## src/rtl/serial_negate_rx.sv

```systemverilog
// Serial two's-complement negator/deserializer, LSB first, one word per WIDTH accepted bits.
// Optional raw undecoded word output is enabled by defining SERIAL_NEGATE_RX_RAW_EN.
module serial_negate_rx #(
  parameter  int WIDTH = 8,
  localparam int CW    = $clog2(WIDTH)
) (
  input  logic             t_clock,
  input  logic             r,
  input  logic             x,
  input  logic             bit_valid,
  output logic             y,
  output logic [WIDTH-1:0] word,
  output logic             word_valid,
  output logic             ovf,
`ifdef SERIAL_NEGATE_RX_RAW_EN
  output logic [WIDTH-1:0] raw,
`endif
  output logic [CW-1:0]    bit_cnt
);

  typedef enum logic {
    PASS = 1'b0,
    INV  = 1'b1
  } state_t;

  localparam logic [WIDTH-1:0] MOST_NEG =
    {1'b1, {(WIDTH-1){1'b0}}};

  state_t           state;
  logic [WIDTH-2:0] sh;
  logic [WIDTH-1:0] next_sh;
  logic             last;

  assign y       = x ^ (state == INV);
  assign next_sh = {y, sh};
  assign last    = (bit_cnt == CW'(WIDTH-1));

`ifdef SERIAL_NEGATE_RX_RAW_EN
  logic [WIDTH-2:0] raw_sh;
  logic [WIDTH-1:0] next_raw;

  assign next_raw = {x, raw_sh};

  always_ff @(posedge t_clock) begin
    if (r) begin
      raw_sh <= '0;
      raw    <= '0;
    end else if (bit_valid) begin
      if (last) begin
        raw_sh <= '0;
        raw    <= next_raw;
      end else begin
        raw_sh <= next_raw[WIDTH-1:1];
      end
    end
  end
`endif

  always_ff @(posedge t_clock) begin
    if (r) begin
      state      <= PASS;
      bit_cnt    <= '0;
      sh         <= '0;
      word       <= '0;
      word_valid <= 1'b0;
      ovf        <= 1'b0;
    end else begin
      word_valid <= 1'b0;
      if (bit_valid) begin
        if (last) begin
          // word boundary: publish and restart decoding in PASS
          state      <= PASS;
          bit_cnt    <= '0;
          sh         <= '0;
          word       <= next_sh;
          ovf        <= (next_sh == MOST_NEG);
          word_valid <= 1'b1;
        end else begin
          bit_cnt <= bit_cnt + 1'b1;
          sh      <= next_sh[WIDTH-1:1];
          unique case (state)
            PASS:    state <= x ? INV : PASS;
            INV:     state <= INV;
            default: state <= PASS;
          endcase
        end
      end
    end
  end

endmodule

```

## config.mk

```make
export PLATFORM = ihp-sg13g2
export DESIGN_NAME = serial_negate_rx
export DESIGN_NICKNAME = d
export VERILOG_FILES = /design/src/rtl/serial_negate_rx.sv
export SDC_FILE = /design/constraint.sdc
export NUM_CORES = 1
export LEC_CHECK = 0
export ABC_AREA = 1
export BUFFER_PORTS_ARGS = -buffer_cell sg13g2_buf_1
export CAP_MARGIN = 30
export CELL_PAD_IN_SITES_DETAIL_PLACEMENT = 0
export CELL_PAD_IN_SITES_GLOBAL_PLACEMENT = 1
export CORE_AREA = 35 35 98 101
export CTS_BUF_LIST = sg13g2_buf_16
export DETAILED_ROUTE_END_ITERATION = 8
export DIE_AREA = 0 0 133 136
export GPL_ROUTABILITY_DRIVEN = 0
export PLACE_DENSITY = 0.87
export SLEW_MARGIN = 25
export SYNTH_ARGS = -nofsm -noshare
export SYNTH_HDL_FRONTEND = slang
export SYNTH_SLANG_ARGS = --single-unit
export TNS_END_PERCENT = 1
```

## constraint.sdc

```tcl
create_clock -name t_clock -period 1.7 [get_ports t_clock]
set_input_delay 0.51 -clock t_clock [delete_from_list [all_inputs] [get_ports t_clock]]
set_output_delay 0.51 -clock t_clock [all_outputs]
set_load 0.02 [all_outputs]
```

* Word level (Yosys, flattened, before mapping)
Cells that the tools add are included. Widths: inputs -> output; s select.
Storage, ports and cells: flip-flop bits (word level) 21, input port bits 4, output and inout bits 14, word-level logic and storage cells 20
Cells by class: $add $sub $neg 1, equal/unequal tests 2, mux-type cells 6, bitwise gates (word level) 3, reduce and logical (&&, ||, !) cells 2
Operator list (number):
- $eq 8x8->1 const B | 1
- $mux 7 | 1
- $add 3x1->3 const B | 1
- $eq 3x3->1 const B | 1
- $mux 1 | 3
- $mux 3 | 1
- $not 1->1 | 2
- $pmux 1 s2 | 1
- $reduce_and 2->1 | 1
- $reduce_or 2->1 | 1
- $xor 1x1->1 | 1

* Depth between registers and ports, before layout
Gate-level depths: netlist (run 1).
depth in word-level cells 3, gate-level depth with buffers 6, mapped depth without buffers 6

* Worst setup path before layout (run 1)
OpenSTA, ideal clock, no wires.
path type input to output, start point input x, end point output y, arrival 0.737 ns, required time 1.190 ns, setup slack 0.453 ns, stages on the path 1, buffers on the path 0, path through xor2_1
Between the ends: word-level cells in the longest chain between the ends 1
RTL lines:
- start: declaration | RTL line 9 | input logic x,
- $xor 1x1->1 | RTL line 34 | assign y = x ^ (state == INV);
- end: declaration | RTL line 11 | output logic y,
No other way between the ends.

* Worst setup path in the final report (run 1)
Ends and elaborated chain as after synthesis.

==> flow_summary_export.csv, run 1 <==
group,metric,value,unit
outcome,status,"complete, no violations",
power_and_ir_drop,p_comb_frac,0.036,
routing,routed_wl,2.963,mm
synthesis,ys_seq_area_frac,0.6019,
clock_tree,clkSlewWorstSetupHoldPaths,0.02,ns
setup_path,cp.required,1.19,ns
setup_path,cp.arrival,0.92,ns
timing,min_period_over_period,0.8421,
final_layout,antennaDiodeCount,0,
floorplanning,n_tap_cell,0,
synthesis,syn_inst,105,
floorplanning,rows,16,
power_and_ir_drop,power.density,601.9,nW/um2
timing,worst_pin_slew,0.2892,ns
timing,fanout_violations,0,
synthesis,synthesis.area,1709,um2
final_layout,fill_cells,217,
setup_path,critPathKind,"primary input to output pin",
floorplanning,die-area,18090,um2
final_layout,drive_gt1_frac,0.04636,
clock_tree,cts_inserted_buffers,5,
clock_tree,numClockSinks,21,
routing,wl_metal4,0,um
power_and_ir_drop,p_int,1.136,mW
synthesis,ys_ff_latch,21,
synthesis,synth_warnings,1,
power_and_ir_drop,total_power,1.332,mW
floorplanning,die_h,136,um
routing,wl_metal2,1.700,mm
grt,grtUsageTotal,0.02391,
routing,wl_metal3,1.262,mm
placement,dp_hpwl,2.328,mm
routing,dr_total_vias,741,
timing,fmax,0.6986,GHz
synthesis,syn_area_per_cell,16.28,um2
grt,grt_pass1_vias,747,
power_and_ir_drop,ir_drop,2.610,mV
clock_tree,hold_buffers,0,
grt,grt_pass1_wl,4.615,mm
timing,slew_violations,0,
final_layout,layout_common_cells,"nand2_1, buf_1, dfrbpq_1, tiehi, nor2_1",
timing,finClkSkew,0.0009566,ns
setup_path,end_kind,"output pin",
floorplanning,coreArea,3803,um2
timing,fin_ws,0.2685,ns
floorplanning,io_pins,18,
power_and_ir_drop,power.share.switching,0.1477,
final_layout,layout_commonest_cell,"nand2_1",
timing,whs,0.2818,ns
floorplanning,start_util,0.4494,
power_and_ir_drop,leakage,108.8,nW
clock_tree,post-cts-setup-buffers,0,
synthesis,ys_types,14,
placement,post-place-ws,0.2533,ns
routing,via_per_inst,4.907,
power_and_ir_drop,pwr-share-clk,0.441,
timing,rsz0062_at_grt,"false",
clock_tree,h-tree-depth,2,
routing,wl_per_cell,19.62,um
timing,final_hold_viol_count,0,
final_layout,synthToLayoutAreaGrowth,29.51,%
timing,setup_viol_count_final,0,
setup_path,worstSetupStartpointType,"primary input",
grt,grt_overflow,0,
grt,grt_max_degree,9,
power_and_ir_drop,seq_power_share,0.523,
worst_hold_path,hold_path.class,"register to register",
timing,slew_headroom,0.8847,
clock_tree,cts_tree,"done",
final_layout,stdcell_count,151,
placement,dp.cells,143,
timing,fin_setup_tns,0,ns
clock_tree,cts_max_path_buffers,2,
setup_path,r2r_slack,0.64,ns
placement,io_buffers,17,
floorplanning,die_w,133,um
routing,ant_nets,0,
power_and_ir_drop,p_switching,196.7,uW
clock_tree,cts_resized,0,
final_layout,layout.nets,154,
setup_path,crit_fanout,4,
clock_tree,clk_latency,0.13,ns
grt,antenna_found_initial,0,
routing,drtIter0Drc,24,
clock_tree,root_buffer,"buf_16",
job,maxCapViolCount,0,
routing,drt_pass1_iterations,3,
timing,period_needed,1.432,ns
routing,drc_errors,0,
power by group through the flow:
| stage | combinational, mW | sequential (mW) | clock (mW) |
|---|---|---|---|
| 2_1_floorplan | 0.0326 | 0.702 | 0 |
| 3_3_place_gp | 0.0456 | 0.702 | 0 |
| 3_5_place_dp | 0.0468 | 0.702 | 0 |
| 4_1_cts | 0.0472 | 0.698 | 0.597 |
| 5_1_grt | 0.0536 | 0.699 | 0.616 |
| 6_report | 0.0475 | 0.697 | 0.588 |
cells by family after synthesis:
family	Yosys count	synth area share
flops	21	0.6019
other cells	1	0.004246
simple gates	60	0.2728
buf+inv	8	0.03822
compound gates	14	0.07431
xor+xnor	1	0.008493
path summary, 6_finish.rpt:
path | from | end | cells after the start
max | x | y | 3
min | word[4] | word[4] | 2
max reg2reg | bit_cnt[0] | word[1] | 5
min reg2reg | word[4] | word[4] | 2
critical path: stages:
cell and delay, ns:
buf_1 0.07, xor2_1 0.17, buf_1 0.17
per-stage QoR:
step                      area (um2)  utilization
final                           2214       0.5821
after global routing            2214       0.5821
after CTS                       2214       0.5821
after detailed placement        1970       0.5181
after global placement          1970       0.5181
after floorplan                 1854            -
metal layers:
layer,vias up,share of wire,track usage
Metal5,-,0,0
Metal4,0,0,0
Metal3,0,0.43,0.03615
Metal2,315,0.57,0.06263
Metal1,426,-,-
cells in the mapped netlist:
master    count  area [um2]
nor3_1        2       18.14
nand2_1      32       232.2
inv_1         4       21.77
o21ai_1       6       54.43
nor2b_1       1       9.072
xor2_1        1       14.52
nor2_2        2       21.77
dfrbpq_1     21        1029
nor2_1       13       94.35
a21oi_1       8       72.58
buf_1         2       14.52
tiehi         1       7.258
buf_4         2       29.03
nand3_1      10       90.72
state kept, by name, summed over array words and instances, names as in the netlist:
name,cells
word,8
ovf,1
bit_cnt,3
word_valid,1
sh,7
state,1
final cells by class:
class,count,area [um2],share of cell area
Sequential cell,21,1029,0.4648
Multi-Input combinational cell,75,607.8,0.2746
Clock buffer,5,226.8,0.1025
Timing Repair Buffer,22,159.7,0.07213
Tie cell,21,152.4,0.06885
Inverter,4,21.77,0.009836
Clock inverter,3,16.33,0.007377
(Power assumes the default switching activity.)
==> run 2: changes to the inputs <==
Settings changed: CORE_AREA 35 35 98 101 to default, CORE_MARGIN from default to 35, CORE_UTILIZATION from default to 38, DIE_AREA 0 0 133 136 to default, PLACE_DENSITY 0.87 to 0.81.
Clock period 1.7 ns to 1.2 ns, I/O delays scaled along.
==> run 2 against run 1 <==
Against the previous run:
- total power rose by 42%
- combinational power rose by 48%
- cell count rose by 2.0%
- sequential power rose by 42%
- routed wire length rose by 0.74%
- largest power group unchanged
- highest routed layer unchanged
==> flow_summary_export.csv, run 2 (synthesized netlist as in run 1, its figures left out) <==
group,metric,value,unit
outcome,status,"complete, no violations",
clock_tree,cts_resized,0,
grt,grt_overflow,0,
final_layout,layout.nets,157,
placement,place_area,1996,um2
timing,period_needed,1.047,ns
power_and_ir_drop,p_switching,281.2,uW
clock_tree,cts_inserted_buffers,5,
setup_path,r2r_slack,0.29,ns
final_layout,multi_input_area,607.8,um2
final_layout,synthToLayoutAreaGrowth,31.00,%
grt,grt_pass1_vias,770,
job,maxCapViolCount,0,
grt,grtUsageTotal,0.02310,
power_and_ir_drop,pwr-share-clk,0.441,
final_layout,area.sequential,1029,um2
power_and_ir_drop,power.share.switching,0.1486,
power_and_ir_drop,p_int,1.611,mW
setup_path,ff2ff_path_depth,5,
clock_tree,cts_max_path_buffers,2,
final_layout,drive_gt1_frac,0.05844,
setup_path,cp.required,0.84,ns
clock_tree,hold_buffers,0,
placement,dp_hpwl,2.438,mm
floorplanning,io_pins,18,
setup_path,crit_start,"x",
timing,slew_violations,0,
routing,ant_nets,0,
timing,final_hold_viol_count,0,
timing,min_period_over_period,0.8722,
timing,slew_headroom,0.9356,
timing,setup_viol_count_final,0,
clock_tree,cts_tree,"done",
final_layout,regMostFlops,"word",
timing,finClkSkew,0.0008256,ns
placement,io_buffers,17,
power_and_ir_drop,leakage,137.3,nW
timing,worst_pin_slew,0.1616,ns
floorplanning,coreArea,4287,um2
timing,fin_setup_tns,0,ns
clock_tree,post-cts-setup-buffers,0,
setup_path,end_kind,"output pin",
final_layout,fill_cells,249,
floorplanning,die_h,137.1,um
final_layout,layout_common_cells,"nand2_1, buf_1, dfrbpq_1, tiehi, nor2_1",
clock_tree,root_buffer,"buf_16",
setup_path,worstSetupStartpointType,"primary input",
routing,dr_total_vias,751,
grt,antenna_found_initial,0,
worst_hold_path,min_path_cells,2,
floorplanning,n_tap_cell,0,
worst_hold_path,holdCritStartpoint,"word[5]",
final_layout,layout_commonest_cell,"nand2_1",
setup_path,r2r_start,"bit_cnt[0]",
routing,wl_per_cell,19.38,um
timing,rsz0062_at_grt,"false",
floorplanning,die-area,18790,um2
power_and_ir_drop,p_comb_frac,0.037,
setup_path,crit_fanout,2,
floorplanning,rows,17,
power_and_ir_drop,ir_drop,4.677,mV
grt,grt_pass1_wl,4.795,mm
worst_hold_path,min_to,"word[5]",
timing,fmax,0.9554,GHz
clock_tree,numClockSinks,21,
power_and_ir_drop,power.density,845.2,nW/um2
grt,grt_max_degree,9,
routing,drtIter0Drc,33,
setup_path,critPathKind,"primary input to output pin",
worst_hold_path,hold_path.class,"register to register",
clock_tree,clk_latency,0.13,ns
setup_path,reg2reg_to,"word[6]",
clock_tree,h-tree-depth,2,
power_and_ir_drop,seq_power_share,0.522,
routing,drt_pass1_iterations,4,
clock_tree,clkSlewWorstSetupHoldPaths,0.02,ns
routing,routed_wl,2.985,mm
floorplanning,die_w,137.1,um
final_layout,antennaDiodeCount,0,
routing,drc_errors,0,
final_layout,biggestRegsByFlops,"word x8, sh x7, bit_cnt x3",
final_layout,largest_register_ffs,8,
routing,via_per_inst,4.877,
final_layout,stdcell_area,2239,um2
setup_path,cp.arrival,0.69,ns
floorplanning,start_util,0.3986,
timing,fanout_violations,0,
==> run 2: cell types whose count changed in the layout (fill, tap and decap cells not counted) <==
cell / previous run / this run
buf_1: 22 / 23
buf_2: 0 / 2
==> run 2: area by class of cell <==
cell class              count  area share
repair buffers             25     0.08266
clock buffers               5      0.1013
inverters                   4    0.009724
multi-input cells          75      0.2715
clock inverters             3    0.007293
flip-flops and latches     21      0.4595
tie cells                  21     0.06807
==> run 2: through the flow <==
stage | hold slack (ns) | utilization | setup WS, ns | power, mW | cells
5_1_grt | 0.2964 | 0.5222 | 0.08929 | 1.946 | 154
2_1_floorplan | 0.2772 | - | 0.2531 | 1.040 | 125
3_3_place_gp | 0.2756 | 0.4655 | 0.1513 | 1.063 | 146
3_5_place_dp | 0.2762 | 0.4655 | 0.1164 | 1.065 | 146
6_report | 0.2792 | 0.5222 | 0.1533 | 1.892 | 154
4_1_cts | 0.2830 | 0.5222 | 0.1428 | 1.907 | 154
==> run 2: how the worst max path moves through the flow <==
stage	endpoint	depth (start not counted)
after detailed placement	word[6]	6
after CTS	y	3
after global placement	y	3
after global routing	y	3
final	y	3
after floorplan	y	1
==> run 2: worst max-delay path: stages <==
cell	delay, ns
buf_1	0.07
xor2_1	0.12
buf_1	0.14
==> run 2: layer usage <==
metal / vias up / GRT usage / wire length, um
Metal4: 0 / 0 / 0
Metal5: - / 0 / 0
Metal3: 0 / 0.03235 / 1269
Metal2: 318 / 0.06343 / 1715
Metal1: 433 / - / -
==> run 2: power by group through the flow <==
stage                     sequential [mW]  clock [mW]  combinational (mW)
after floorplan                     0.994           0              0.0461
after global placement              0.994           0              0.0694
after detailed placement            0.994           0              0.0709
after CTS                           0.988       0.849              0.0712
after global routing                0.989       0.875              0.0820
final                               0.988       0.834              0.0705
==> run 3: changes to the inputs <==
Settings changed: BUFFER_PORTS_ARGS -buffer_cell sg13g2_buf_1 to default, CORE_UTILIZATION 38 to 42, DONT_BUFFER_PORTS from default to 1.
==> run 3 against run 2 <==
Against the previous run:
- total power is 0.86% lower
- sequential cell count unchanged
- global-route usage grew 0.062 points
- routed wire length decreased by 6.4%
- via count fell by 8.3%
- critical path depth decreased by 1
- final area is 5.9% lower
- non-clock buffer count fell by 18
- combinational power is 20% lower
- critical path type unchanged
==> flow_summary_export.csv, run 3 (synthesized netlist as in run 1, its figures left out) <==
group,metric,value,unit
power_and_ir_drop,power.share.switching,0.1434,
timing,fmax,0.9712,GHz
clock_tree,post-cts-setup-buffers,0,
floorplanning,rows,16,
timing,final_hold_viol_count,0,
grt,grt_pass1_wl,4.608,mm
worst_hold_path,hold_path.class,"primary input to register",
final_layout,layout.nets,139,
timing,worst_pin_slew,0.1627,ns
power_and_ir_drop,power.density,890.6,nW/um2
placement,io_buffers,0,
power_and_ir_drop,p_switching,269.0,uW
routing,via_per_inst,5.066,
final_layout,drive_gt1_frac,0.05882,
final_layout,stdcell_count,136,
power_and_ir_drop,pwr-share-clk,0.443,
clock_tree,clkSlewWorstSetupHoldPaths,0.02,ns
routing,wl_metal3,1.285,mm
final_layout,biggestRegsByFlops,"word x8, sh x7, bit_cnt x3",
routing,drt_pass1_iterations,3,
timing,fanout_violations,0,
setup_path,slowest_stage,"xor2_1",
setup_path,end_kind,"output pin",
timing,slew_headroom,0.9351,
clock_tree,hold_buffers,0,
setup_path,crit_fanout,4,
power_and_ir_drop,seq_power_share,0.527,
clock_tree,cts_tree,"done",
timing,rsz0062_at_grt,"false",
grt,grt_pass1_vias,752,
floorplanning,n_tap_cell,0,
grt,grtUsageTotal,0.02371,
setup_path,reg2reg_to,"word[4]",
worst_hold_path,min_path_cells,1,
floorplanning,coreArea,3832,um2
timing,finClkSkew,0.0007185,ns
setup_path,ff2ff_path_depth,5,
clock_tree,clk_latency,0.13,ns
power_and_ir_drop,total_power,1.876,mW
routing,ant_nets,0,
timing,period_needed,1.030,ns
job,maxCapViolCount,0,
floorplanning,io_pins,18,
final_layout,antennaDiodeCount,0,
final_layout,layout_commonest_cell,"nand2_1",
power_and_ir_drop,p_int,1.607,mW
floorplanning,start_util,0.4460,
setup_path,max_stage_delay,0.16,ns
grt,antenna_found_initial,0,
grt,grt_overflow,0,
floorplanning,die-area,17900,um2
routing,drc_errors,0,
floorplanning,die_w,133.8,um
routing,dr_total_vias,689,
worst_hold_path,holdCritStartpoint,"r",
setup_path,crit_chain,"xor2_1 -> buf_2",
clock_tree,h-tree-depth,2,
power_and_ir_drop,p_comb_frac,0.030,
setup_path,cp.buffers_inverters,1,
setup_path,cp.required,0.84,ns
clock_tree,numClockSinks,21,
floorplanning,die_h,133.8,um
timing,fin_setup_tns,0,ns
clock_tree,root_buffer,"buf_16",
final_layout,layout_common_cells,"nand2_1, dfrbpq_1, tiehi, nor2_1, nand3_1",
power_and_ir_drop,ir_drop,5.032,mV
final_layout,largest_register_ffs,8,
clock_tree,cts_inserted_buffers,5,
setup_path,cp_top_family,"XOR/XNOR gates",
clock_tree,cts_resized,0,
placement,dp.cells,128,
placement,dp_hpwl,2.231,mm
routing,wl_metal4,25,um
timing,whs,0.2865,ns
setup_path,r2r_slack,0.25,ns
routing,routed_wl,2.794,mm
setup_path,cp.arrival,0.67,ns
outcome,status,"complete, no violations",
routing,wl_per_cell,20.54,um
clock_tree,cts_max_path_buffers,2,
worst_hold_path,min_to,"bit_cnt[0]",
final_layout,synthToLayoutAreaGrowth,23.25,%
setup_path,critPathKind,"primary input to output pin",
final_layout,fill_cells,216,
final_layout,utilization,0.5497,
timing,setup_viol_count_final,0,
setup_path,worstSetupStartpointType,"primary input",
timing,min_period_over_period,0.8580,
routing,drtIter0Drc,37,
timing,slew_violations,0,
grt,grt_max_degree,19,
final_layout,regMostFlops,"word",
power_and_ir_drop,leakage,117.4,nW
routing,wl_metal2,1.484,mm
setup_path,r2r_start,"bit_cnt[2]",
==> run 3: cell types whose count changed in the layout (fill, tap and decap cells not counted) <==
| cell | change |
|---|---|
| buf_2 | -1 |
| buf_1 | -17 |
==> run 3: layer usage <==
layer	vias to the layer above	share of wire	GRT usage
Metal1	397	-	-
Metal4	0	0.0089	0
Metal3	4	0.46	0.03696
Metal2	288	0.53	0.06033
Metal5	-	0	0
==> run 3: power by group through the flow <==
stage / Clock (mW) / Sequential (mW) / Combinational, mW
after detailed placement: 0 / 0.995 / 0.0571
after global routing: 0.871 / 0.990 / 0.0681
after CTS: 0.844 / 0.988 / 0.0572
final: 0.831 / 0.988 / 0.0567
after global placement: 0 / 0.994 / 0.0553
after floorplan: 0 / 0.994 / 0.0461
==> run 3: how the worst max path moves through the flow <==
stage / depth (start not counted) / slack (ns) / endpoint / startpoint
after floorplan: 1 / 0.25 / y / x
after global placement: 2 / 0.20 / y / x
after detailed placement: 2 / 0.16 / y / x
after CTS: 2 / 0.16 / y / state
after global routing: 2 / 0.09 / y / state
final: 2 / 0.17 / y / x
==> run 3: area by class of cell <==
type	count	area [um2]	area share
flip-flops and latches	21	1029	0.4884
multi-input cells	75	607.8	0.2885
tie cells	21	152.4	0.07235
clock inverters	3	16.33	0.007752
inverters	4	21.77	0.01034
repair buffers	7	52.62	0.02498
clock buffers	5	226.8	0.1077
==> run 3: metrics by stage <==
stage          setup WS (ns)  instance area (um2)
6_report              0.1704                 2107
5_1_grt              0.09243                 2107
4_1_cts               0.1558                 2107
3_5_place_dp          0.1564                 1863
3_3_place_gp          0.1951                 1863
2_1_floorplan         0.2531                 1854
==> run 3: worst register-to-register path, stage delays in order, from the launching register on <==
cell	delay, ns
dfrbpq_1	0.26
nand3_1	0.15
nor2_2	0.14
buf_1	0.15
nand3_1	0.09
nand2_1	0.05
